The PDK used here is IHP SG13G2 with a modified .lib file: the timing, capacitance and power values were changed, while the .lef, .gds and wire RC files are unchanged. All results below are for the modified .lib, and differ from what the original PDK gives.

$ cat src/rtl/pwm_softstep_ctrl_if.sv
`default_nettype none
// ============================================================================
// Module      : pwm_softstep_ctrl_if
// Description : Front-panel / PWM-datapath bundle for the soft-step sequencer.
// Revision    : 1.0 - initial release
// ============================================================================
interface pwm_softstep_ctrl_if #(
    parameter int FREQ_W = 3,
    parameter int DUTY_W = 5
);
    logic              enable;
    logic              sel_f_i;
    logic              btn_up;
    logic              btn_down;
    logic              period_wrap;
    logic [FREQ_W-1:0] freq_sel;
    logic [DUTY_W-1:0] duty_code;
    logic [FREQ_W-1:0] tgt_freq;
    logic [DUTY_W-1:0] tgt_duty;
    logic              busy;
    logic [2:0]        state;

    modport master (
        output enable, sel_f_i, btn_up, btn_down, period_wrap,
        input  freq_sel, duty_code, tgt_freq, tgt_duty, busy, state
    );

    modport slave (
        input  enable, sel_f_i, btn_up, btn_down, period_wrap,
        output freq_sel, duty_code, tgt_freq, tgt_duty, busy, state
    );
endinterface
`default_nettype wire

$ cat src/rtl/pwm_softstep_ctrl.sv
`default_nettype none
// ============================================================================
// Module      : pwm_softstep_ctrl
// Description : Holds user freq/duty targets and applies them glitch-free:
//               duty ramps one code per STEP_PERIODS PWM periods, a frequency
//               change drains duty to 0 and swaps freq_sel on a period wrap.
// Revision    : 1.0 - initial release
// ============================================================================
module pwm_softstep_ctrl #(
    parameter int FREQ_W       = 3,
    parameter int DUTY_W       = 5,
    parameter int DUTY_MAX     = 20,
    parameter int STEP_PERIODS = 4
) (
    input  logic                clk,
    input  logic                rst,
    pwm_softstep_ctrl_if.slave  bus
);

    localparam int CNT_W = (STEP_PERIODS > 1) ? $clog2(STEP_PERIODS) : 1;

    localparam logic [FREQ_W-1:0] C_FREQ_MAX  = '1;
    localparam logic [DUTY_W-1:0] C_DUTY_MAX  = DUTY_W'(DUTY_MAX);
    localparam logic [CNT_W-1:0]  C_STEP_LAST = CNT_W'(STEP_PERIODS - 1);

    typedef enum logic [2:0] {
        ST_OFF    = 3'd0,
        ST_RUN    = 3'd1,
        ST_RAMP   = 3'd2,
        ST_DRAIN  = 3'd3,
        ST_SWITCH = 3'd4
    } state_t;

    state_t              state_q,     state_d;
    logic [FREQ_W-1:0]   freq_sel_q,  freq_sel_d;
    logic [DUTY_W-1:0]   duty_code_q, duty_code_d;
    logic [FREQ_W-1:0]   tgt_freq_q,  tgt_freq_d;
    logic [DUTY_W-1:0]   tgt_duty_q,  tgt_duty_d;
    logic [CNT_W-1:0]    step_cnt_q,  step_cnt_d;
    logic                btn_up_q,    btn_down_q;
    logic                busy_q,      busy_d;

    logic w_up_e;
    logic w_down_e;
    logic w_step_tick;
    logic w_freq_mis;
    logic w_duty_eq;
    logic w_leave;

    assign w_up_e      = bus.btn_up   & ~btn_up_q;
    assign w_down_e    = bus.btn_down & ~btn_down_q;
    assign w_step_tick = bus.period_wrap & (step_cnt_q == C_STEP_LAST);
    assign w_freq_mis  = (freq_sel_q != tgt_freq_q);
    assign w_duty_eq   = (duty_code_q == tgt_duty_q);
    assign w_leave     = ~bus.enable | w_freq_mis;

    // Target editing: exactly one fresh edge edits, both edges together cancel.
    always_comb begin
        tgt_freq_d = tgt_freq_q;
        tgt_duty_d = tgt_duty_q;
        if (w_up_e && !w_down_e) begin
            if (bus.sel_f_i) begin
                if (tgt_freq_q != C_FREQ_MAX) tgt_freq_d = tgt_freq_q + 1'b1;
            end else begin
                if (tgt_duty_q < C_DUTY_MAX)  tgt_duty_d = tgt_duty_q + 1'b1;
            end
        end else if (w_down_e && !w_up_e) begin
            if (bus.sel_f_i) begin
                if (tgt_freq_q != '0) tgt_freq_d = tgt_freq_q - 1'b1;
            end else begin
                if (tgt_duty_q != '0) tgt_duty_d = tgt_duty_q - 1'b1;
            end
        end
    end

    always_comb begin
        state_d     = state_q;
        freq_sel_d  = freq_sel_q;
        duty_code_d = duty_code_q;
        step_cnt_d  = step_cnt_q;

        unique case (state_q)
            ST_OFF: begin
                duty_code_d = '0;
                freq_sel_d  = tgt_freq_q;
                step_cnt_d  = '0;
                if (bus.enable) state_d = ST_RUN;
            end

            ST_RUN: begin
                step_cnt_d = '0;
                if (w_leave)         state_d = ST_DRAIN;
                else if (!w_duty_eq) state_d = ST_RAMP;
            end

            ST_RAMP: begin
                if (w_leave) begin
                    state_d    = ST_DRAIN;
                    step_cnt_d = '0;
                end else begin
                    if (bus.period_wrap)
                        step_cnt_d = w_step_tick ? '0 : step_cnt_q + 1'b1;
                    // Direction is re-derived at every step so target edits mid-ramp are tracked.
                    if (w_step_tick && !w_duty_eq) begin
                        if (duty_code_q < tgt_duty_q) duty_code_d = duty_code_q + 1'b1;
                        else                          duty_code_d = duty_code_q - 1'b1;
                    end
                    if (w_duty_eq) begin
                        state_d    = ST_RUN;
                        step_cnt_d = '0;
                    end
                end
            end

            ST_DRAIN: begin
                if (duty_code_q == '0) begin
                    step_cnt_d = '0;
                    if (!bus.enable)     state_d = ST_OFF;
                    else if (w_freq_mis) state_d = ST_SWITCH;
                    else                 state_d = ST_RAMP;
                end else begin
                    if (bus.period_wrap)
                        step_cnt_d = w_step_tick ? '0 : step_cnt_q + 1'b1;
                    if (w_step_tick) duty_code_d = duty_code_q - 1'b1;
                end
            end

            ST_SWITCH: begin
                step_cnt_d = '0;
                if (!bus.enable) begin
                    state_d = ST_OFF;
                end else if (bus.period_wrap) begin
                    // Swap only on a wrap so the mux never changes mid-period.
                    freq_sel_d = tgt_freq_q;
                    state_d    = (tgt_duty_q != '0) ? ST_RAMP : ST_RUN;
                end
            end

            default: begin
                state_d     = ST_OFF;
                duty_code_d = '0;
                step_cnt_d  = '0;
            end
        endcase
    end

    assign busy_d = (state_d == ST_RAMP) || (state_d == ST_DRAIN) || (state_d == ST_SWITCH);

    always_ff @(posedge clk) begin
        if (rst) begin
            state_q     <= ST_OFF;
            freq_sel_q  <= '0;
            duty_code_q <= '0;
            tgt_freq_q  <= '0;
            tgt_duty_q  <= '0;
            step_cnt_q  <= '0;
            btn_up_q    <= 1'b0;
            btn_down_q  <= 1'b0;
            busy_q      <= 1'b0;
        end else begin
            state_q     <= state_d;
            freq_sel_q  <= freq_sel_d;
            duty_code_q <= duty_code_d;
            tgt_freq_q  <= tgt_freq_d;
            tgt_duty_q  <= tgt_duty_d;
            step_cnt_q  <= step_cnt_d;
            btn_up_q    <= bus.btn_up;
            btn_down_q  <= bus.btn_down;
            busy_q      <= busy_d;
        end
    end

    assign bus.freq_sel  = freq_sel_q;
    assign bus.duty_code = duty_code_q;
    assign bus.tgt_freq  = tgt_freq_q;
    assign bus.tgt_duty  = tgt_duty_q;
    assign bus.busy      = busy_q;
    assign bus.state     = state_q;

endmodule
`default_nettype wire
$ cat src/flat_wrapper.sv
// flat-port wrapper written by rule: the top's interface ports become plain ports
module pwm_softstep_ctrl_flat 
#(
    parameter int FREQ_W       = 3,
    parameter int DUTY_W       = 5,
    parameter int DUTY_MAX     = 20,
    parameter int STEP_PERIODS = 4
)
  (clk, rst, bus_enable, bus_sel_f_i, bus_btn_up, bus_btn_down, bus_period_wrap, bus_freq_sel, bus_duty_code, bus_tgt_freq, bus_tgt_duty, bus_busy, bus_state);
  pwm_softstep_ctrl_if #(.FREQ_W(FREQ_W), .DUTY_W(DUTY_W)) bus_i ();
  input  logic clk;
  input  logic rst;
  input wire logic [$bits(bus_i.enable)-1:0] bus_enable;
  input wire logic [$bits(bus_i.sel_f_i)-1:0] bus_sel_f_i;
  input wire logic [$bits(bus_i.btn_up)-1:0] bus_btn_up;
  input wire logic [$bits(bus_i.btn_down)-1:0] bus_btn_down;
  input wire logic [$bits(bus_i.period_wrap)-1:0] bus_period_wrap;
  output wire logic [$bits(bus_i.freq_sel)-1:0] bus_freq_sel;
  output wire logic [$bits(bus_i.duty_code)-1:0] bus_duty_code;
  output wire logic [$bits(bus_i.tgt_freq)-1:0] bus_tgt_freq;
  output wire logic [$bits(bus_i.tgt_duty)-1:0] bus_tgt_duty;
  output wire logic [$bits(bus_i.busy)-1:0] bus_busy;
  output wire logic [$bits(bus_i.state)-1:0] bus_state;
  assign bus_i.enable = bus_enable;
  assign bus_i.sel_f_i = bus_sel_f_i;
  assign bus_i.btn_up = bus_btn_up;
  assign bus_i.btn_down = bus_btn_down;
  assign bus_i.period_wrap = bus_period_wrap;
  assign bus_freq_sel = bus_i.freq_sel;
  assign bus_duty_code = bus_i.duty_code;
  assign bus_tgt_freq = bus_i.tgt_freq;
  assign bus_tgt_duty = bus_i.tgt_duty;
  assign bus_busy = bus_i.busy;
  assign bus_state = bus_i.state;
  pwm_softstep_ctrl #(.FREQ_W(FREQ_W), .DUTY_W(DUTY_W), .DUTY_MAX(DUTY_MAX), .STEP_PERIODS(STEP_PERIODS)) u_core (.clk(clk), .rst(rst), .bus(bus_i));
endmodule
$ cat config.mk
export PLATFORM = ihp-sg13g2
export DESIGN_NAME = pwm_softstep_ctrl_flat
export DESIGN_NICKNAME = d
export VERILOG_FILES = /design/src/rtl/pwm_softstep_ctrl_if.sv /design/src/rtl/pwm_softstep_ctrl.sv /design/src/flat_wrapper.sv
export SDC_FILE = /design/constraint.sdc
export NUM_CORES = 1
export LEC_CHECK = 0
export BUFFER_PORTS_ARGS = -buffer_cell sg13g2_buf_4
export CORE_MARGIN = 22
export CORE_UTILIZATION = 55
export CTS_CLUSTER_DIAMETER = 100
export CTS_CLUSTER_SIZE = 4
export DETAILED_ROUTE_END_ITERATION = 10
export LIB_FILES = /design/modified/sg13g2_stdcell_typ_1p20V_25C.lib
export PLACE_DENSITY = 0.78
export REMOVE_ABC_BUFFERS = 1
export SLEW_MARGIN = 25
export SYNTH_ARGS = -nofsm -noshare
export SYNTH_HDL_FRONTEND = slang
export SYNTH_SLANG_ARGS = --single-unit
$ cat constraint.sdc
create_clock -name clk -period 1.2 [get_ports clk]
set_input_delay 0.06 -clock clk [delete_from_list [all_inputs] [get_ports clk]]
set_output_delay 0.06 -clock clk [all_outputs]
set_load 0.05 [all_outputs]
$ cat ihp-sg13g2_excerpts/config.mk
# From ihp-sg13g2/config.mk (excerpt)
# The design's config.mk overrides what is set with ?=.
export DONT_USE_CELLS += \
sg13g2_lgcp_1 \
sg13g2_sighold \
sg13g2_slgcp_1 \
sg13g2_dfrbp_2
export IO_PLACER_V ?= Metal2
export IO_PLACER_H ?= Metal3
export MIN_ROUTING_LAYER    ?= Metal2
export MAX_ROUTING_LAYER    ?= Metal5
$ cat ihp-sg13g2_excerpts/tech.lef
# From ihp-sg13g2/lef/sg13g2_tech.lef (excerpt)
LAYER Metal2
  TYPE ROUTING ;
  DIRECTION VERTICAL ;
  PITCH 0.48 ;
  WIDTH 0.20 ;
END Metal2
LAYER Metal3
  TYPE ROUTING ;
  DIRECTION HORIZONTAL ;
  PITCH 0.42 ;
  WIDTH 0.20 ;
END Metal3
LAYER Metal4
  TYPE ROUTING ;
  DIRECTION VERTICAL ;
  PITCH 0.48 ;
  WIDTH 0.20 ;
END Metal4
LAYER Metal5
  TYPE ROUTING ;
  DIRECTION HORIZONTAL ;
  PITCH 0.42 ;
  WIDTH 0.20 ;
END Metal5
# From ihp-sg13g2/lef/sg13g2_stdcell.lef (excerpt)
SITE CoreSite
  CLASS CORE ;
  SIZE 0.48 BY 3.78 ;
END CoreSite
$ cat ihp-sg13g2_excerpts/setRC.tcl
# From ihp-sg13g2/setRC.tcl (excerpt)
# kohm/um and pF/um, for estimates until the routed wires are extracted.
set_layer_rc -layer Metal2 -resistance 2.53519E-03 -capacitance 1.69121E-04
set_layer_rc -layer Metal3 -resistance 1.54329E-03 -capacitance 1.82832E-04
set_layer_rc -layer Metal4 -resistance 6.31424E-04 -capacitance 1.66454E-04
set_layer_rc -layer Metal5 -resistance 6.84051E-04 -capacitance 8.57431E-05
set_wire_rc -signal -resistance 2.07259E-03 -capacitance 1.73072E-04
set_wire_rc -clock -resistance 2.48603E-03 -capacitance 1.44812E-04
$ cat ihp-sg13g2_excerpts/modified/cells.lib
/* modified .lib (not the original values) */
/* Excerpt of the modified library that the flow read. It holds, for a selection of cell families,
   the type with the most total area after synthesis (run 1). Some cells of the worst setup path
   after synthesis (run 1) are included. Delay tables are given for some arcs of that path, cut to
   the rows and columns near its slews and loads. Further tables are examples, with their first few
   index points only. Everything else is left out. */
/* /design/modified/sg13g2_stdcell_typ_1p20V_25C.lib (modified) */
library (sg13g2_stdcell_typ_1p20V_25C) {
  delay_model : table_lookup;
  capacitive_load_unit (1,pf);
  leakage_power_unit : "1pW";
  time_unit : "1ns";
  voltage_unit : "1V";
  nom_voltage : 1.2;
  power_lut_template (POWER_7x7ds1) {
    variable_1 : input_transition_time;
    variable_2 : total_output_net_capacitance;
  }
  lu_table_template (TIMING_DELAY_7x7ds1) {
    variable_1 : input_net_transition;
    variable_2 : total_output_net_capacitance;
  }
  power_lut_template (passive_POWER_7x1ds1) {
    variable_1 : input_transition_time;
  }
  cell (sg13g2_a21oi_1) {
    area : 9.072;
    cell_leakage_power : 58.3833;
    pin (Y) {
      direction : "output";
      function : "!((A1*A2)+B1)";
      timing () {
        related_pin : "A1";
        timing_sense : negative_unate;
        timing_type : combinational;
        cell_rise (TIMING_DELAY_7x7ds1) {
          index_1 ("0.0186, 0.0966, 0.174");
          index_2 ("0.001, 0.0234");
          values ( \
            "0.0281461, 0.107222", \
            "0.0435887, 0.126697", \
            "0.052042, 0.143071" \
          );
        }
      }
    }
    pin (A1) {
      direction : "input";
      capacitance : 0.0039181;
      rise_capacitance : 0.0038817;
      fall_capacitance : 0.0039545;
    }
    pin (A2) {
      direction : "input";
      capacitance : 0.00396434;
      rise_capacitance : 0.00402457;
      fall_capacitance : 0.00390411;
    }
    pin (B1) {
      direction : "input";
      capacitance : 0.00374178;
      rise_capacitance : 0.00383344;
      fall_capacitance : 0.00365013;
    }
  }
  cell (sg13g2_and2_1) {
    area : 9.072;
    cell_leakage_power : 56.4201;
    pin (X) {
      direction : "output";
      function : "(A*B)";
      timing () {
        related_pin : "A";
        timing_sense : positive_unate;
        timing_type : combinational;
        cell_rise (TIMING_DELAY_7x7ds1) {
          index_1 ("0.0186, 0.0966");
          index_2 ("0.001, 0.0234");
          values ( \
            "0.0344747, 0.0702426", \
            "0.0512133, 0.0874874" \
          );
        }
      }
    }
    pin (A) {
      direction : "input";
      capacitance : 0.00249171;
      rise_capacitance : 0.00249348;
      fall_capacitance : 0.00248993;
    }
    pin (B) {
      direction : "input";
      capacitance : 0.0024854;
      rise_capacitance : 0.00253771;
      fall_capacitance : 0.00243309;
    }
  }
  cell (sg13g2_buf_1) {
    area : 7.2576;
    cell_leakage_power : 49.6426;
    pin (X) {
      direction : "output";
      function : "A";
      timing () {
        related_pin : "A";
        timing_sense : positive_unate;
        timing_type : combinational;
        cell_rise (TIMING_DELAY_7x7ds1) {
          index_1 ("0.0186, 0.0966, 0.174");
          index_2 ("0.001, 0.0234, 0.039");
          values ( \
            "0.0258445, 0.0599638, 0.0826233", \
            "0.0431466, 0.0775986, 0.100295", \
            "0.0539698, 0.0888051, 0.111458" \
          );
        }
      }
    }
    pin (A) {
      direction : "input";
      capacitance : 0.00285187;
      rise_capacitance : 0.00288884;
      fall_capacitance : 0.0028149;
    }
  }
  cell (sg13g2_dfrbpq_1) {
    area : 48.9888;
    cell_leakage_power : 377.782;
    pin (Q) {
      direction : "output";
      function : "IQ";
      timing () {
        related_pin : "CLK";
        timing_sense : non_unate;
        timing_type : rising_edge;
        cell_fall (TIMING_DELAY_7x7ds1) {
          index_1 ("0.0186, 0.0966");
          index_2 ("0.039, 0.0648, 0.108");
          values ( \
            "0.12674, 0.156447, 0.206156", \
            "0.146434, 0.176125, 0.225755" \
          );
        }
      }
    }
    pin (CLK) {
      direction : "input";
      capacitance : 0.00335131;
      rise_capacitance : 0.00359291;
      fall_capacitance : 0.00306944;
      internal_power () {
        rise_power (passive_POWER_7x1ds1) {
          index_1 ("0.0186, 0.0966, 0.174");
          values ( \
            "0.00740136, 0.00714254, 0.00716022" \
          );
        }
      }
    }
    pin (D) {
      direction : "input";
      capacitance : 0.00171774;
      rise_capacitance : 0.00170553;
      fall_capacitance : 0.00172996;
    }
    pin (RESET_B) {
      direction : "input";
      capacitance : 0.00615486;
      rise_capacitance : 0.00616687;
      fall_capacitance : 0.00614484;
    }
    ff (IQ,IQN) {
      clear : "RESET_B'";
      clocked_on : "CLK";
      next_state : "D";
    }
  }
  cell (sg13g2_inv_1) {
    area : 5.4432;
    cell_leakage_power : 28.9815;
    pin (Y) {
      direction : "output";
      function : "!(A)";
      timing () {
        related_pin : "A";
        timing_sense : negative_unate;
        timing_type : combinational;
        cell_rise (TIMING_DELAY_7x7ds1) {
          index_1 ("0.0186, 0.0966");
          index_2 ("0.001, 0.0234, 0.039");
          values ( \
            "0.0117219, 0.0483912, 0.0730381", \
            "0.022705, 0.072606, 0.0982349" \
          );
        }
      }
    }
    pin (A) {
      direction : "input";
      capacitance : 0.00335492;
      rise_capacitance : 0.00341546;
      fall_capacitance : 0.00329438;
    }
  }
  cell (sg13g2_mux2_1) {
    area : 18.144;
    cell_leakage_power : 125.633;
    pin (X) {
      direction : "output";
      function : "(!S*A0)+(S*A1)";
      timing () {
        related_pin : "A0";
        timing_sense : positive_unate;
        timing_type : combinational;
        cell_rise (TIMING_DELAY_7x7ds1) {
          index_1 ("0.0186, 0.0966");
          index_2 ("0.001, 0.0234, 0.039");
          values ( \
            "0.06221, 0.117818, 0.152772", \
            "0.0901744, 0.146045, 0.181074" \
          );
        }
      }
    }
    pin (A0) {
      direction : "input";
      capacitance : 0.00286397;
      rise_capacitance : 0.0029077;
      fall_capacitance : 0.00282022;
    }
    pin (A1) {
      direction : "input";
      capacitance : 0.00297115;
      rise_capacitance : 0.00301471;
      fall_capacitance : 0.00292759;
    }
    pin (S) {
      direction : "input";
      capacitance : 0.00520182;
      rise_capacitance : 0.00524949;
      fall_capacitance : 0.00515415;
    }
  }
  cell (sg13g2_nand2_1) {
    area : 7.2576;
    cell_leakage_power : 55.247;
    pin (Y) {
      direction : "output";
      function : "!(A*B)";
      internal_power () {
        related_pin : "B";
        rise_power (POWER_7x7ds1) {
          index_1 ("0.0186, 0.0966");
          index_2 ("0.001, 0.0234, 0.039");
          values ( \
            "0.00122762, 0.00132047, 0.00130493", \
            "0.00113161, 0.0012348, 0.00123807" \
          );
        }
      }
    }
    pin (A) {
      direction : "input";
      capacitance : 0.00253962;
      rise_capacitance : 0.00257632;
      fall_capacitance : 0.00250291;
    }
    pin (B) {
      direction : "input";
      capacitance : 0.00262075;
      rise_capacitance : 0.00272451;
      fall_capacitance : 0.00251698;
    }
  }
  cell (sg13g2_nand3b_1) {
    area : 12.7008;
    pin (Y) {
      direction : "output";
      function : "!(!A_N*B*C)";
      timing () {
        related_pin : "B";
        timing_sense : negative_unate;
        timing_type : combinational;
        cell_rise (TIMING_DELAY_7x7ds1) {
          index_1 ("0.0186, 0.0966");
          index_2 ("0.001, 0.0234");
          values ( \
            "0.0201317, 0.0643392", \
            "0.0393557, 0.0942616" \
          );
        }
      }
    }
    pin (A_N) {
      direction : "input";
      capacitance : 0.00195585;
      rise_capacitance : 0.00198222;
      fall_capacitance : 0.00192948;
    }
    pin (B) {
      direction : "input";
      capacitance : 0.00261632;
      rise_capacitance : 0.00270934;
      fall_capacitance : 0.00252329;
    }
    pin (C) {
      direction : "input";
      capacitance : 0.00263106;
      rise_capacitance : 0.00273781;
      fall_capacitance : 0.00252431;
    }
  }
  cell (sg13g2_nor2_1) {
    area : 7.2576;
    cell_leakage_power : 53.9003;
    pin (Y) {
      direction : "output";
      function : "!(A+B)";
      internal_power () {
        related_pin : "B";
        rise_power (POWER_7x7ds1) {
          index_1 ("0.0186, 0.0966");
          index_2 ("0.001, 0.0234");
          values ( \
            "0.00128822, 0.00152917", \
            "0.00124011, 0.00138309" \
          );
        }
      }
    }
    pin (A) {
      direction : "input";
      capacitance : 0.00264539;
      rise_capacitance : 0.0026206;
      fall_capacitance : 0.00267019;
    }
    pin (B) {
      direction : "input";
      capacitance : 0.00253958;
      rise_capacitance : 0.00260371;
      fall_capacitance : 0.00247545;
    }
  }
  cell (sg13g2_nor2b_2) {
    area : 12.7008;
    pin (Y) {
      direction : "output";
      function : "!(A+!B_N)";
      timing () {
        related_pin : "A";
        timing_sense : negative_unate;
        timing_type : combinational;
        cell_fall (TIMING_DELAY_7x7ds1) {
          index_1 ("0.0186, 0.0966");
          index_2 ("0.001, 0.0468");
          values ( \
            "0.0172449, 0.0655422", \
            "0.0337941, 0.105274" \
          );
        }
      }
      timing () {
        related_pin : "B_N";
        timing_sense : positive_unate;
        timing_type : combinational;
        cell_rise (TIMING_DELAY_7x7ds1) {
          index_1 ("0.0966, 0.174");
          index_2 ("0.001, 0.0468");
          values ( \
            "0.100262, 0.216829", \
            "0.121974, 0.239223" \
          );
        }
      }
    }
    pin (A) {
      direction : "input";
      capacitance : 0.00493434;
      rise_capacitance : 0.00507034;
      fall_capacitance : 0.00479834;
    }
    pin (B_N) {
      direction : "input";
      capacitance : 0.00233201;
      rise_capacitance : 0.00237077;
      fall_capacitance : 0.00229325;
    }
  }
  cell (sg13g2_nor4_2) {
    area : 21.7728;
    pin (Y) {
      direction : "output";
      function : "!(A+B+C+D)";
      timing () {
        related_pin : "B";
        timing_sense : negative_unate;
        timing_type : combinational;
        cell_rise (TIMING_DELAY_7x7ds1) {
          index_1 ("0.0966, 0.174");
          index_2 ("0.001, 0.0468");
          values ( \
            "0.113324, 0.350801", \
            "0.127524, 0.369062" \
          );
        }
      }
    }
    pin (A) {
      direction : "input";
      capacitance : 0.00501023;
      rise_capacitance : 0.00495234;
      fall_capacitance : 0.0050681;
    }
    pin (B) {
      direction : "input";
      capacitance : 0.00497393;
      rise_capacitance : 0.00495883;
      fall_capacitance : 0.00498902;
    }
    pin (C) {
      direction : "input";
      capacitance : 0.00493469;
      rise_capacitance : 0.00495913;
      fall_capacitance : 0.00491025;
    }
    pin (D) {
      direction : "input";
      capacitance : 0.00481455;
      rise_capacitance : 0.00497525;
      fall_capacitance : 0.00465386;
    }
  }
  cell (sg13g2_o21ai_1) {
    area : 9.072;
    cell_leakage_power : 60.7872;
    pin (Y) {
      direction : "output";
      function : "!((A1+A2)*B1)";
      timing () {
        related_pin : "A2";
        timing_sense : negative_unate;
        timing_type : combinational;
        cell_rise (TIMING_DELAY_7x7ds1) {
          index_1 ("0.0186, 0.0966, 0.174");
          index_2 ("0.001, 0.0234, 0.039");
          values ( \
            "0.0573141, 0.212037, 0.317261", \
            "0.0861395, 0.246952, 0.352522", \
            "0.106371, 0.281059, 0.387058" \
          );
        }
      }
    }
    pin (A1) {
      direction : "input";
      capacitance : 0.0043493;
      rise_capacitance : 0.00446879;
      fall_capacitance : 0.00422981;
    }
    pin (A2) {
      direction : "input";
      capacitance : 0.00430937;
      rise_capacitance : 0.00455053;
      fall_capacitance : 0.00406822;
    }
    pin (B1) {
      direction : "input";
      capacitance : 0.00414042;
      rise_capacitance : 0.00425651;
      fall_capacitance : 0.00402434;
    }
  }
  cell (sg13g2_or3_1) {
    area : 12.7008;
    cell_leakage_power : 76.8115;
    pin (X) {
      direction : "output";
      function : "(A+B+C)";
      timing () {
        related_pin : "C";
        timing_sense : positive_unate;
        timing_type : combinational;
        cell_fall (TIMING_DELAY_7x7ds1) {
          index_1 ("0.0186, 0.0966");
          index_2 ("0.001, 0.0234");
          values ( \
            "0.0946176, 0.157382", \
            "0.118696, 0.182008" \
          );
        }
      }
    }
    pin (A) {
      direction : "input";
      capacitance : 0.00233481;
      rise_capacitance : 0.00234433;
      fall_capacitance : 0.00232529;
    }
    pin (B) {
      direction : "input";
      capacitance : 0.00227487;
      rise_capacitance : 0.00230794;
      fall_capacitance : 0.00224179;
    }
    pin (C) {
      direction : "input";
      capacitance : 0.00216277;
      rise_capacitance : 0.00224945;
      fall_capacitance : 0.0020761;
    }
  }
  cell (sg13g2_tiehi) {
    area : 7.2576;
    cell_leakage_power : 37.743;
    pin (L_HI) {
      direction : "output";
      function : "1";
    }
  }
  cell (sg13g2_xnor2_1) {
    area : 14.5152;
    cell_leakage_power : 122.703;
    pin (Y) {
      direction : "output";
      function : "!(A^B)";
      timing () {
        related_pin : "A";
        timing_sense : non_unate;
        timing_type : combinational;
        cell_rise (TIMING_DELAY_7x7ds1) {
          index_1 ("0.0186, 0.0966");
          index_2 ("0.001, 0.0234, 0.039");
          values ( \
            "0.041885, 0.14354, 0.212787", \
            "0.0630921, 0.168309, 0.237837" \
          );
        }
      }
    }
    pin (A) {
      direction : "input";
      capacitance : 0.00500339;
      rise_capacitance : 0.00503293;
      fall_capacitance : 0.00497385;
    }
    pin (B) {
      direction : "input";
      capacitance : 0.0045286;
      rise_capacitance : 0.00454755;
      fall_capacitance : 0.00450964;
    }
  }
}
Results with the modified .lib:
**Yosys cells after proc, flatten, opt, wreduce, memory -nomap -nowiden**

Index checks and enable logic that the tools add are counted.

- Bits in read-only memories: 0
- Memory bits (writable): 0
- Output and inout port bits: 20
- Bits of input ports: 7
- Logic and storage cells: 109
- Bits in latches: 0
- Flip-flop bits (word level): 24
- Memories kept: 0

- Multipliers: 0
- Bitwise logic cells: 8
- Mux-type cells: 39
- Reductions and logical operators: 21
- Shift-type cells: 0
- Order comparisons: 2
- Div/mod/pow operators: 0
- Eq/ne operators: 23
- Add/sub/neg operators: 7

Operators by type and width:

| operator | number |
|---|---|
| two-way mux 5 bit | 11 |
| two-way mux 3 bit | 18 |
| inequality test 2 bit (second input constant) | 10 |
| one-hot mux 3 bit (5 select lines) | 1 |
| one-hot mux 5 bit (3 select lines) | 1 |
| AND reduction 5 bit | 3 |
| == test 3 x 2 -> 1 bit (second input constant) | 4 |
| two-way mux 2 bit | 6 |
| adder 5 x 1 -> 5 bit (second input constant) | 2 |
| subtractor 5 x 1 -> 5 bit (second input constant) | 2 |
| nonzero test 2 bit | 4 |
| == test 3 bit (second input constant) | 2 |
| one-hot mux 3 bit (2 select lines) | 1 |
| == test 5 bit | 1 |
| zero test 5 bit | 1 |
| < comparator 5 bit | 1 |
| < comparator 5 bit (second input constant) | 1 |
| nonzero test 5 bit | 1 |
| inequality test 2 x 1 -> 1 bit (second input constant) | 2 |
| inverter 1 bit | 4 |
| one-hot mux 2 bit (2 select lines) | 1 |
| adder 3 x 1 -> 3 bit (second input constant) | 1 |
| AND 1 bit | 3 |
| == test 3 x 1 -> 1 bit (second input constant) | 1 |
| 13 further kinds | 18 |

**Depth between registers and ports, before layout**

Gate-level depths: netlist (run 1).

- Word-level depth: 8
- Gate-level depth with buffers: 9
- Depth with buffers taken out: 7

**Least setup slack after synthesis (run 1)**

Ideal clock, no wire load.

- Path type: flip-flop to flip-flop
- Start point: register u_core.duty_code_q[1] (netlist: u_core.bus.duty_code[1])
- End point: register u_core.duty_code_q[1] (netlist: u_core.bus.duty_code[1])
- Setup time: 0.061 ns
- Clock period less this slack: 1.001 ns
- Required time: 1.139 ns
- Buffers on the path: 0
- Arrival: 0.940 ns
- Cell stages (with the launch flop): 8
- Slack: 0.199 ns
- Path through: dfrbpq_1 nor4_2 nor2b_2 nor2b_2 o21ai_1 nor2_2 or3_1 nand3b_1

- Word-level cells in the longest chain between the ends: 5
- Elaborated cells on any way between the ends: 16
- Those cells by class: add/sub: 2; order compare: 1; eq/ne: 3; mux: 6; reduce/logical: 4

Ends and longest elaborated chain:

| item | RTL line | text |
|---|---|---|
| start: declaration | pwm_softstep_ctrl.sv:36 | `logic [DUTY_W-1:0] duty_code_q, duty_code_d;` |
| start signal: assignment | pwm_softstep_ctrl.sv:163 | `duty_code_q <= duty_code_d;` |
| subtractor 5 x 1 -> 5 bit (tied with other cells) | pwm_softstep_ctrl.sv:106, pwm_softstep_ctrl.sv:124 |  |
| two-way mux 5 bit or zero test 1 bit (tied branches) | -- |  |
| two-way mux 5 bit or logical AND 1 bit (tied branches) | pwm_softstep_ctrl.sv:104 | `if (w_step_tick && !w_duty_eq) begin` |
| two-way mux 5 bit or inequality test 2 x 1 -> 1 bit (tied branches) | -- |  |
| one-hot mux 5 bit (3 select lines) or AND reduction 5 bit (tied branches) | -- |  |

Several ways; a longest one is shown, not always the timed one. The select of a mux whose other input is x is not followed.
A chain may end at the register's enable or synchronous reset.

**Final worst setup path (run 1)**

- Start point: register u_core.duty_code_q[2] (netlist: u_core.bus.duty_code[2])
- End point: register u_core.duty_code_q[3] (netlist: u_core.bus.duty_code[3])

The elaborated chain is that of the path after synthesis.

**The excerpt's cells in the synthesized netlist (run 1)**

Instances and area:

| cell type | number | area of all instances (µm²) |
|---|---|---|
| dfrbpq_1 | 24 | 1175.7 |
| nor2_1 | 25 | 181.4 |
| nand2_1 | 22 | 159.7 |
| a21oi_1 | 14 | 127.0 |
| xnor2_1 | 8 | 116.1 |
| o21ai_1 | 11 | 99.8 |
| and2_1 | 7 | 63.5 |
| mux2_1 | 3 | 54.4 |
| buf_1 | 7 | 50.8 |
| nand3b_1 | 4 | 50.8 |
| inv_1 | 8 | 43.5 |
| or3_1 | 3 | 38.1 |
| nor2b_2 | 2 | 25.4 |
| nor4_2 | 1 | 21.8 |
| tiehi | 1 | 7.3 |
| other types (16) | 85 | 914.3 |
| all cells | 225 | 3129.7 |

**Cell delays on the worst setup path before layout (run 1)**

Ideal clock, no wire load.

- Path type: flip-flop to flip-flop
- Clock arrival at the launching flip-flop: 0.0000 ns

Arc by arc:

| cell type | pins | transitions | input transition (ns) | load (pF) | cell delay (ns) | output arrival (ns) |
|---|---|---|---|---|---|---|
| dfrbpq_1 | CLK -> Q | rise -> fall | 0.0000 | 0.0773 | 0.1662 | 0.1662 |
| nor4_2 | B -> Y | fall -> rise | 0.1245 | 0.0133 | 0.1828 | 0.3490 |
| nor2b_2 | B_N -> Y | rise -> rise | 0.1538 | 0.0120 | 0.1443 | 0.4933 |
| nor2b_2 | A -> Y | rise -> fall | 0.0712 | 0.0143 | 0.0470 | 0.5402 |
| o21ai_1 | A2 -> Y | fall -> rise | 0.0360 | 0.0202 | 0.1979 | 0.7381 |
| nor2_2 | B -> Y | rise -> fall | 0.2275 | 0.0097 | 0.0697 | 0.8078 |
| or3_1 | C -> X | fall -> fall | 0.0506 | 0.0025 | 0.1088 | 0.9166 |
| nand3b_1 | B -> Y | fall -> rise | 0.0278 | 0.0017 | 0.0238 | 0.9404 |

- Arrival: 0.9404 ns
- Required time: 1.1392 ns
- Slack: 0.1988 ns

Results with the modified .lib:
==> results.json, run 1 <==
{
  "cts_setup_buffers": 0,
  "cts_resized": 0,
  "drt_wl_total_um": 5920,
  "path_clk_slew_ps": 30,
  "combPwrFrac_pct": 44.3,
  "holdPathEnd": "u_core.bus.state[0]",
  "postLayoutCoreUtil_pct": 71.3,
  "h-tree-depth": 2,
  "via_count": 1735,
  "min_path_type": "in -> reg",
  "holdPathStages": 2,
  "antennaDiodeCount": 0,
  "hold_start": "rst",
  "wl_metal2_um": 3060,
  "place_ws_ps": 189,
  "startpoint_type": "flop",
  "worstPathRequired_ps": 1240,
  "fin_crit_sh_pct": 85.0,
  "worstPathCellList": "buf_1 -> nand2b_1 -> nand4_1 -> a21oi_1 -> or2_1 -> mux2_1 -> or4_1 -> nand3_1",
  "start_util_pct": 58.2,
  "n_fill_cell": 271,
  "ios": 27,
  "setup_violations": 0,
  "port_buffers": 26,
  "syn_area_um2": 3130,
  "max_freq_mhz": 980,
  "place.detailed.hpwl_um": 4800,
  "startpoint": "u_core.bus.duty_code[2]",
  "grt_pass1_vias": 1673,
  "rsz0062_at_grt": "false",
  "grt_start_max_net_pins": 9,
  "report.final.hold_viol_count": 0,
  "crit_type": "reg -> reg",
  "core-area_um2": 5380,
  "drc": 0,
  "cts_tree": "done",
  "worst_pin_slew_ps": 228,
  "p_leak_uw": 0.0718,
  "ff2ff_setup_slack_ps": 180,
  "r2r-end": "u_core.bus.duty_code[3]",
  "clkPwrFrac_pct": 15.8,
  "drv_fanout": 0,
  "synth_cell_types": 31,
  "yosys-top-cells-area": "dfrbpq_1, nor2_1, nand2_1, nand2b_1, a21oi_1",
  "period_needed_ps": 1020,
  "core.rowCount": 19,
  "worst_ep_arrival_time_ps": 1060,
  "worst_slack_ps": 179,
  "maxSlewHeadroom_pct": 90.9,
  "p_int_uw": 1260,
  "pwr_density_cell_nw_per_um2": 553,
  "synth.top_cell.area_share_pct": 37.6,
  "die_y_um": 119,
  "status": "finished, final reports clean",
  "taps": 0,
  "drt-initial-drc-count": 75,
  "grtUsageTotal_pct": 5.97,
  "r2r.worst_path.cells": 8,
  "postSynthCellCount": 225,
  "ant_nets": 0,
  "r2r-start": "u_core.bus.duty_code[2]",
  "clock_latency_ps": 100,
  "sw_frac_of_total_pct": 40.5,
  "worstPathMaxFanout": 8,
  "synth_seq_area_share_pct": 37.6,
  "cts_buffers": 5,
  "yosysTopAreaCell": "dfrbpq_1",
  "power_uw": 2120,
  "clkSinkCount": 24,
  "wire_per_inst_um": 20.4,
  "grt_pass1_wl_um": 9580,
  "antenna_found_initial": 0,
  "crit_path_end_kind": "flop",
  "nets": 300,
  "routed_via_density": 5.96,
  "max_stage_delay_ps": 150,
  "cts_hold_buf": 0,
  "ys_ff_latch": 24,
  "clock_path_buffers": 2,
  "drive_gt1_share_pct": 12.4,
  "stdcell_count": 291,
  "die-area_um2": 14300,
  "areaGrowthSynthToFinish_pct": 22.4,
  "peakVddDrop_v": 0.00579,
  "switchingPower_uw": 859,
  "avgSynthCellArea_um2": 13.9,
  "drv_cap": 0,
  "cts_root_buffer": "buf_4",
  "firstDrtPassIters": 4,
  "synth_warnings": 1,
  "dr_wl_metal3_um": 2690,
  "finClkSkew_ps": 3.30,
  "overflow": 0,
  "fin_tns_setup_ps": 0,
  "chipWidth_um": 119,
  "slowest_stage": "mux2_1",
  "place.gp.congestion": 0.505,
  "route.metal4.wl_um": 171,
  "drv_slew": 0,
  "place_inst": 286,
  "seqPwrFrac_pct": 40.0
}
[worst max-delay path: cells and delay by family (launching register included)]
family,cells,cell delay [ps]
multiplexers,1,150
flip-flops,1,100
buffers and inverters,1,80
AO/OA/AOI/OAI,1,130
AND/OR/NAND/NOR,5,500
[synth_stat cells]
cell type  count
nor4_1         9
nor2_1        25
nor2b_2        2
mux2_1         3
inv_1          8
or2_1          3
nand3b_1       4
a21o_1         3
xnor2_1        8
and2_1         7
nor3_1         8
dfrbpq_1      24
a21oi_1       14
or4_1          1
nand2_1       22
nor4_2         1
tiehi          1
nand4_1        7
mux2_2         1
nor2b_1       10
buf_1          7
buf_2          1
nand2b_1      15
o21ai_1       11
and4_1         2
nand3_1        7
nor2_2         1
a22oi_1        5
or3_1          3
xor2_1         7
a221oi_1       5
[flip-flops by register name, indices dropped and copies added (netlist names)]
register / count
u_core.bus.tgt_freq: 3
u_core.bus.tgt_duty: 5
u_core.btn_up_q: 1
u_core.step_cnt_q: 2
u_core.btn_down_q: 1
u_core.bus.busy: 1
u_core.bus.duty_code: 5
u_core.bus.freq_sel: 3
u_core.bus.state: 3
[cells by family (layout without fill, tap and decap cells)]
group / Yosys count / count (layout) / synth area share [%]
other: 1 / 24 / 0.232
flip-flops: 24 / 24 / 37.6
buffers and inverters: 16 / 59 / 3.30
multiplexers: 4 / 4 / 2.38
XOR/XNOR: 15 / 15 / 6.96
AND/OR/NAND/NOR: 127 / 127 / 37.0
AO/OA/AOI/OAI: 38 / 38 / 12.5
[routing by layer]
metal | GRT usage, % | vias to the layer above | part of all wire [%]
Metal1 | - | 915 | -
Metal2 | 15.0 | 778 | 52
Metal3 | 9.41 | 42 | 45
Metal4 | 0.236 | 0 | 2.9
Metal5 | 0 | - | 0
[layout make-up]
type | count | area [um^2] | share of cell area [%]
Inverter | 8 | 43.5 | 1.14
Timing Repair Buffer | 46 | 523 | 13.6
Sequential cell | 24 | 1180 | 30.7
Multi-Input combinational cell | 184 | 1840 | 48.1
Tie cell | 24 | 174 | 4.55
Clock buffer | 5 | 72.6 | 1.89
[power groups by stage]
stage,clock [uW],combinational [uW],sequential [uW]
global placement,0,920,851
CTS,344,933,847
detailed placement,0,927,853
global route,369,1030,854
finish,334,938,847
floorplan,0,491,990
[worst max-delay path by stage]
stage                         endpoint  slack [ps]  depth (start not counted)
6_report       u_core.bus.duty_code[3]         180                          8
3_3_place_gp   u_core.bus.duty_code[3]         210                          8
3_5_place_dp   u_core.bus.duty_code[3]         190                          8
5_1_grt        u_core.bus.duty_code[3]         110                          8
2_1_floorplan  u_core.bus.duty_code[1]         170                          7
4_1_cts        u_core.bus.duty_code[3]         180                          8
[per-stage QoR]
step	hold WS, ps	instance area, um^2
after CTS	32.9	3830
after global placement	140	3760
after global routing	31.4	3830
final	35.4	3830
after detailed placement	140	3760
after floorplan	88.7	3240
[cell usage in the layout, fill, tap and decap left out, types with 2 or more instances in the layout]
cell | synthesis | routed
nor4_1 | 9 | 9
inv_1 | 8 | 8
tiehi | 1 | 24
o21ai_1 | 11 | 11
dfrbpq_1 | 24 | 24
nor2b_2 | 2 | 2
a21oi_1 | 14 | 14
nand2_1 | 22 | 22
a22oi_1 | 5 | 5
nand2b_1 | 15 | 15
xnor2_1 | 8 | 8
nor2b_1 | 10 | 10
a21o_1 | 3 | 3
or3_1 | 3 | 3
nand4_1 | 7 | 7
a221oi_1 | 5 | 5
mux2_1 | 3 | 3
and2_1 | 7 | 7
buf_1 | 7 | 20
and4_1 | 2 | 2
nand3b_1 | 4 | 4
nor2_1 | 25 | 25
or2_1 | 3 | 3
xor2_1 | 7 | 7
buf_4 | 0 | 31
nand3_1 | 7 | 7
nor3_1 | 8 | 8
No activity file was read; power rests on OpenSTA's default activity.
==> run 2: changes to the inputs <==
--- a/config.mk
+++ b/config.mk
@@ -12,9 +12,9 @@
 export CTS_CLUSTER_SIZE = 4
 export DETAILED_ROUTE_END_ITERATION = 10
 export LIB_FILES = /design/modified/sg13g2_stdcell_typ_1p20V_25C.lib
-export PLACE_DENSITY = 0.78
+export PLACE_DENSITY = 0.76
 export REMOVE_ABC_BUFFERS = 1
-export SLEW_MARGIN = 25
+export SLEW_MARGIN = 10
 export SYNTH_ARGS = -nofsm -noshare
 export SYNTH_HDL_FRONTEND = slang
 export SYNTH_SLANG_ARGS = --single-unit
Results with the modified .lib:
==> run 2 against run 1 <==
- fmax about the same
- clock power decreased by 3%
- sequential power about the same
- wire length decreased by 0.17%
- clock skew decreased by 2.1 ps
- sequential share of layout area increased by 0.058 points
- die area unchanged
- final cell count decreased by 0.34%
- count of clock-buffer cells in the layout unchanged
- core utilization decreased by 0.14 points
- via count decreased by 3.1%
- critical endpoint unchanged
- largest power group unchanged
==> results.json, run 2 (synthesis gave the netlist of run 1 again) <==
{
  "status": "finished, final reports clean",
  "n_fill_cell": 292,
  "route.metal4.wl_um": 117,
  "path_clk_slew_ps": 20,
  "period_needed_ps": 1020,
  "rsz0062_at_grt": "false",
  "h-tree-depth": 2,
  "antennaDiodeCount": 0,
  "setup_violations": 0,
  "clock_latency_ps": 100,
  "die_y_um": 119,
  "nets": 299,
  "port_buffers": 26,
  "finClkSkew_ps": 1.18,
  "maxSlewHeadroom_pct": 86.9,
  "cts_root_buffer": "buf_4",
  "worst_ep_arrival_time_ps": 1060,
  "grtUsageTotal_pct": 6.16,
  "core.rowCount": 19,
  "core-area_um2": 5380,
  "hold_start": "rst",
  "drv_fanout": 0,
  "drc": 0,
  "whs_ps": 46.9,
  "min_path_type": "in -> reg",
  "areaGrowthSynthToFinish_pct": 22.2,
  "place.detailed.hpwl_um": 4680,
  "die-area_um2": 14300,
  "drive_gt1_share_pct": 12.4,
  "antenna_found_initial": 0,
  "via_count": 1682,
  "drv_cap": 0,
  "place_ws_ps": 203,
  "startpoint_type": "flop",
  "final_common_cell": "buf_4",
  "worstPathRequired_ps": 1240,
  "holdPathStages": 2,
  "wire_per_inst_um": 20.4,
  "report.final.hold_viol_count": 0,
  "grt_pass1_wl_um": 9860,
  "fin_tns_setup_ps": 0,
  "r2r-start": "u_core.bus.duty_code[2]",
  "max_freq_mhz": 980,
  "worst_pin_slew_ps": 328,
  "clock_path_buffers": 2,
  "firstDrtPassIters": 4,
  "worstPathMaxFanout": 7,
  "clkSinkCount": 24,
  "grt_pass1_vias": 1729,
  "ios": 27,
  "cts_hold_buf": 0,
  "cts_setup_buffers": 0,
  "fin_crit_sh_pct": 85.0,
  "worst_slack_ps": 180,
  "wl_metal2_um": 3000,
  "routed_via_density": 5.80,
  "drv_slew": 0,
  "chipWidth_um": 119,
  "p_leak_uw": 0.0692,
  "holdPathEnd": "u_core.bus.state[0]",
  "cts_tree": "done",
  "r2r-end": "u_core.bus.duty_code[3]",
  "drt-initial-drc-count": 60,
  "ff2ff_setup_slack_ps": 180,
  "crit_type": "reg -> reg",
  "pwr_density_cell_nw_per_um2": 547,
  "place.gp.congestion": 0.505,
  "r2r.worst_path.cells": 8,
  "drt_wl_total_um": 5910,
  "cts_buffers": 5,
  "ant_nets": 0,
  "start_util_pct": 58.2,
  "taps": 0,
  "layout_common_cells": "buf_4, nor2_1, dfrbpq_1, tiehi, nand2_1",
  "grt_start_max_net_pins": 9,
  "peakVddDrop_v": 0.00509,
  "overflow": 0,
  "cts_resized": 0,
  "crit_path_end_kind": "flop",
  "dr_wl_metal3_um": 2790
}
run 2: area by class of cell:
type	count	area (um^2)	area share, %
multi-input cells	184	1840	48.2
flip-flops and latches	24	1180	30.7
tie cells	24	174	4.55
clock buffers	5	72.6	1.90
repair buffers	45	515	13.5
inverters	8	43.5	1.14
run 2: worst max-delay path: stages (launching register included):
cell,delay [ps]
dfrbpq_1,100
buf_1,80
nand2b_1,60
nand4_1,130
a21oi_1,140
or2_1,150
mux2_1,150
or4_1,130
nand3_1,30
run 2: worst max path at each step:
stage / startpoint / cells after the start / endpoint
floorplan: u_core.bus.duty_code[0] / 7 / u_core.bus.duty_code[1]
global placement: u_core.bus.duty_code[2] / 8 / u_core.bus.duty_code[3]
detailed placement: u_core.bus.duty_code[2] / 8 / u_core.bus.duty_code[3]
CTS: u_core.bus.duty_code[2] / 8 / u_core.bus.duty_code[3]
global route: u_core.bus.duty_code[2] / 8 / u_core.bus.duty_code[3]
finish: u_core.bus.duty_code[2] / 8 / u_core.bus.duty_code[3]
run 2: metrics by stage:
| stage | total power, uW | area [um^2] | util, % | instances |
|---|---|---|---|---|
| final | 2090 | 3820 | 71.1 | 290 |
| after global routing | 2240 | 3820 | 71.1 | 290 |
| after CTS | 2100 | 3820 | 71.1 | 290 |
| after detailed placement | 1770 | 3750 | 69.8 | 285 |
| after global placement | 1760 | 3750 | 69.8 | 285 |
| after floorplan | 1480 | 3240 | - | 240 |
run 2: power breakdown:
group | total [uW] | internal [uW] | switching (uW)
registers | 847 | 796 | 50.7
clock network | 323 | 133 | 190
logic | 924 | 326 | 597
run 2: routing by layer:
| layer | global-route usage, % | part of all wire [%] | vias up |
|---|---|---|---|
| Metal1 | - | - | 911 |
| Metal5 | 0 | 0 | - |
| Metal4 | 0.236 | 2.0 | 0 |
| Metal2 | 14.7 | 51 | 749 |
| Metal3 | 10.3 | 47 | 22 |
==> run 3: changes to the inputs <==
--- a/config.mk
+++ b/config.mk
@@ -7,12 +7,12 @@
 export LEC_CHECK = 0
 export BUFFER_PORTS_ARGS = -buffer_cell sg13g2_buf_4
 export CORE_MARGIN = 22
-export CORE_UTILIZATION = 55
+export CORE_UTILIZATION = 50
 export CTS_CLUSTER_DIAMETER = 100
 export CTS_CLUSTER_SIZE = 4
 export DETAILED_ROUTE_END_ITERATION = 10
 export LIB_FILES = /design/modified/sg13g2_stdcell_typ_1p20V_25C.lib
-export PLACE_DENSITY = 0.76
+export PLACE_DENSITY = 0.7
 export REMOVE_ABC_BUFFERS = 1
 export SLEW_MARGIN = 10
 export SYNTH_ARGS = -nofsm -noshare
Results with the modified .lib:
==> run 3 against run 2 <==
- core utilization down 6.6 points
- fmax down 1.7%
- sequential power about the same
- largest power group unchanged
- non-clock buffer count up 2
==> results.json, run 3 (synthesis gave the netlist of run 1 again) <==
{
  "cts_tree": "done",
  "clock_path_buffers": 2,
  "ant_nets": 0,
  "grt_start_max_net_pins": 9,
  "die_y_um": 123,
  "port_buffers": 26,
  "ff2ff_setup_slack_ps": 160,
  "postLayoutCoreUtil_pct": 64.5,
  "cts_setup_buffers": 0,
  "layout_common_cells": "buf_4, nor2_1, dfrbpq_1, tiehi, nand2_1",
  "antenna_found_initial": 0,
  "h-tree-depth": 2,
  "period_needed_ps": 1040,
  "overflow": 0,
  "peakVddDrop_v": 0.00623,
  "place.detailed.hpwl_um": 4690,
  "worstPathCellList": "xnor2_1 -> nand4_1 -> a21oi_1 -> or2_1 -> mux2_1 -> or4_1 -> nand3_1",
  "cts_resized": 0,
  "top_layer_used": "Metal4",
  "path_clk_slew_ps": 30,
  "startpoint": "u_core.bus.duty_code[4]",
  "pwr_density_cell_nw_per_um2": 551,
  "die-area_um2": 15200,
  "crit_type": "reg -> reg",
  "fin_tns_setup_ps": 0,
  "max_freq_mhz": 964,
  "drive_gt1_share_pct": 12.3,
  "antennaDiodeCount": 0,
  "drv_cap": 0,
  "areaGrowthSynthToFinish_pct": 22.7,
  "start_util_pct": 52.6,
  "maxSlewHeadroom_pct": 90.3,
  "design_area_um2": 3840,
  "rsz0062_at_grt": "false",
  "worst_pin_slew_ps": 243,
  "taps": 0,
  "report.final.hold_viol_count": 0,
  "grtUsageTotal_pct": 5.56,
  "critPathCapture": "u_core.bus.duty_code[3]",
  "r2r.worst_path.cells": 7,
  "final_common_cell": "buf_4",
  "cts_root_buffer": "buf_4",
  "core.rowCount": 20,
  "drt_wl_total_um": 5870,
  "place.gp.congestion": 0.526,
  "drt-initial-drc-count": 61,
  "firstDrtPassIters": 4,
  "grt_pass1_vias": 1709,
  "clock_latency_ps": 100,
  "fin_crit_sh_pct": 86.4,
  "worstPathMaxFanout": 8,
  "ios": 27,
  "crit_path_end_kind": "flop",
  "worst_ep_arrival_time_ps": 1080,
  "core-area_um2": 5950,
  "via_count": 1680,
  "worstPathRequired_ps": 1240,
  "clkSinkCount": 24,
  "n_fill_cell": 328,
  "stdcell_count": 292,
  "finClkSkew_ps": 1.99,
  "grt_pass1_wl_um": 9870,
  "startpoint_type": "flop",
  "routed_via_density": 5.75,
  "drv_fanout": 0,
  "place_area_um2": 3770,
  "p_leak_uw": 0.0935,
  "status": "finished, final reports clean",
  "cts_buffers": 5,
  "nets": 301,
  "place_inst": 287,
  "drc": 0,
  "cts_hold_buf": 0,
  "dr_wl_metal3_um": 2730,
  "r2r-start": "u_core.bus.duty_code[4]",
  "r2r-end": "u_core.bus.duty_code[3]",
  "min_path_type": "in -> reg",
  "drv_slew": 0,
  "setup_violations": 0,
  "wire_per_inst_um": 20.1,
  "route.metal4.wl_um": 129,
  "slowest_stage": "dfrbpq_1",
  "max_stage_delay_ps": 150,
  "wl_metal2_um": 3010,
  "chipWidth_um": 123,
  "whs_ps": 44.4
}
==> run 3: worst max-delay path, delay by kind of cell, from the launching register on <==
family	cells	cell delay, ps
AND/OR/NAND/NOR	4	460
multiplexers	1	150
AO/OA/AOI/OAI	1	130
XOR/XNOR	1	90
flip-flops	1	150
==> run 3: metal layers <==
| metal | up-vias | global-route usage, % |
|---|---|---|
| Metal5 | - | 0 |
| Metal4 | 0 | 0 |
| Metal3 | 35 | 9.08 |
| Metal2 | 729 | 13.7 |
| Metal1 | 916 | - |
==> run 3: how the worst min path moves through the flow <==
stage / startpoint / endpoint / slack [ps] / cells after the start
CTS: rst / u_core.bus.busy / 40 / 2
detailed placement: rst / u_core.bus.busy / 150 / 2
global placement: rst / u_core.bus.busy / 150 / 2
finish: rst / u_core.bus.busy / 40 / 2
floorplan: rst / u_core.bus.duty_code[0] / 90 / 1
global route: rst / u_core.bus.busy / 40 / 2
==> run 3: power breakdown <==
group / switching (uW) / total, uW / internal [uW]
logic: 605 / 936 / 331
clock network: 195 / 329 / 133
registers: 54.1 / 850 / 796
total: 855 / 2120 / 1260
==> run 3: layout make-up <==
class                      instances  area, um^2  area share [%]
tie                               24         174            4.54
timing repair buffer              47         530            13.8
inverter                           8        43.5            1.13
multi-input combinational        184        1840            48.0
sequential                        24        1180            30.6
clock buffer                       5        72.6            1.89
==> run 3: per-stage QoR <==
step	setup WS (ps)	total power, uW
after global routing	87.4	2260
after CTS	175	2120
after detailed placement	185	1780
final	163	2120
after floorplan	174	1480
after global placement	176	1780
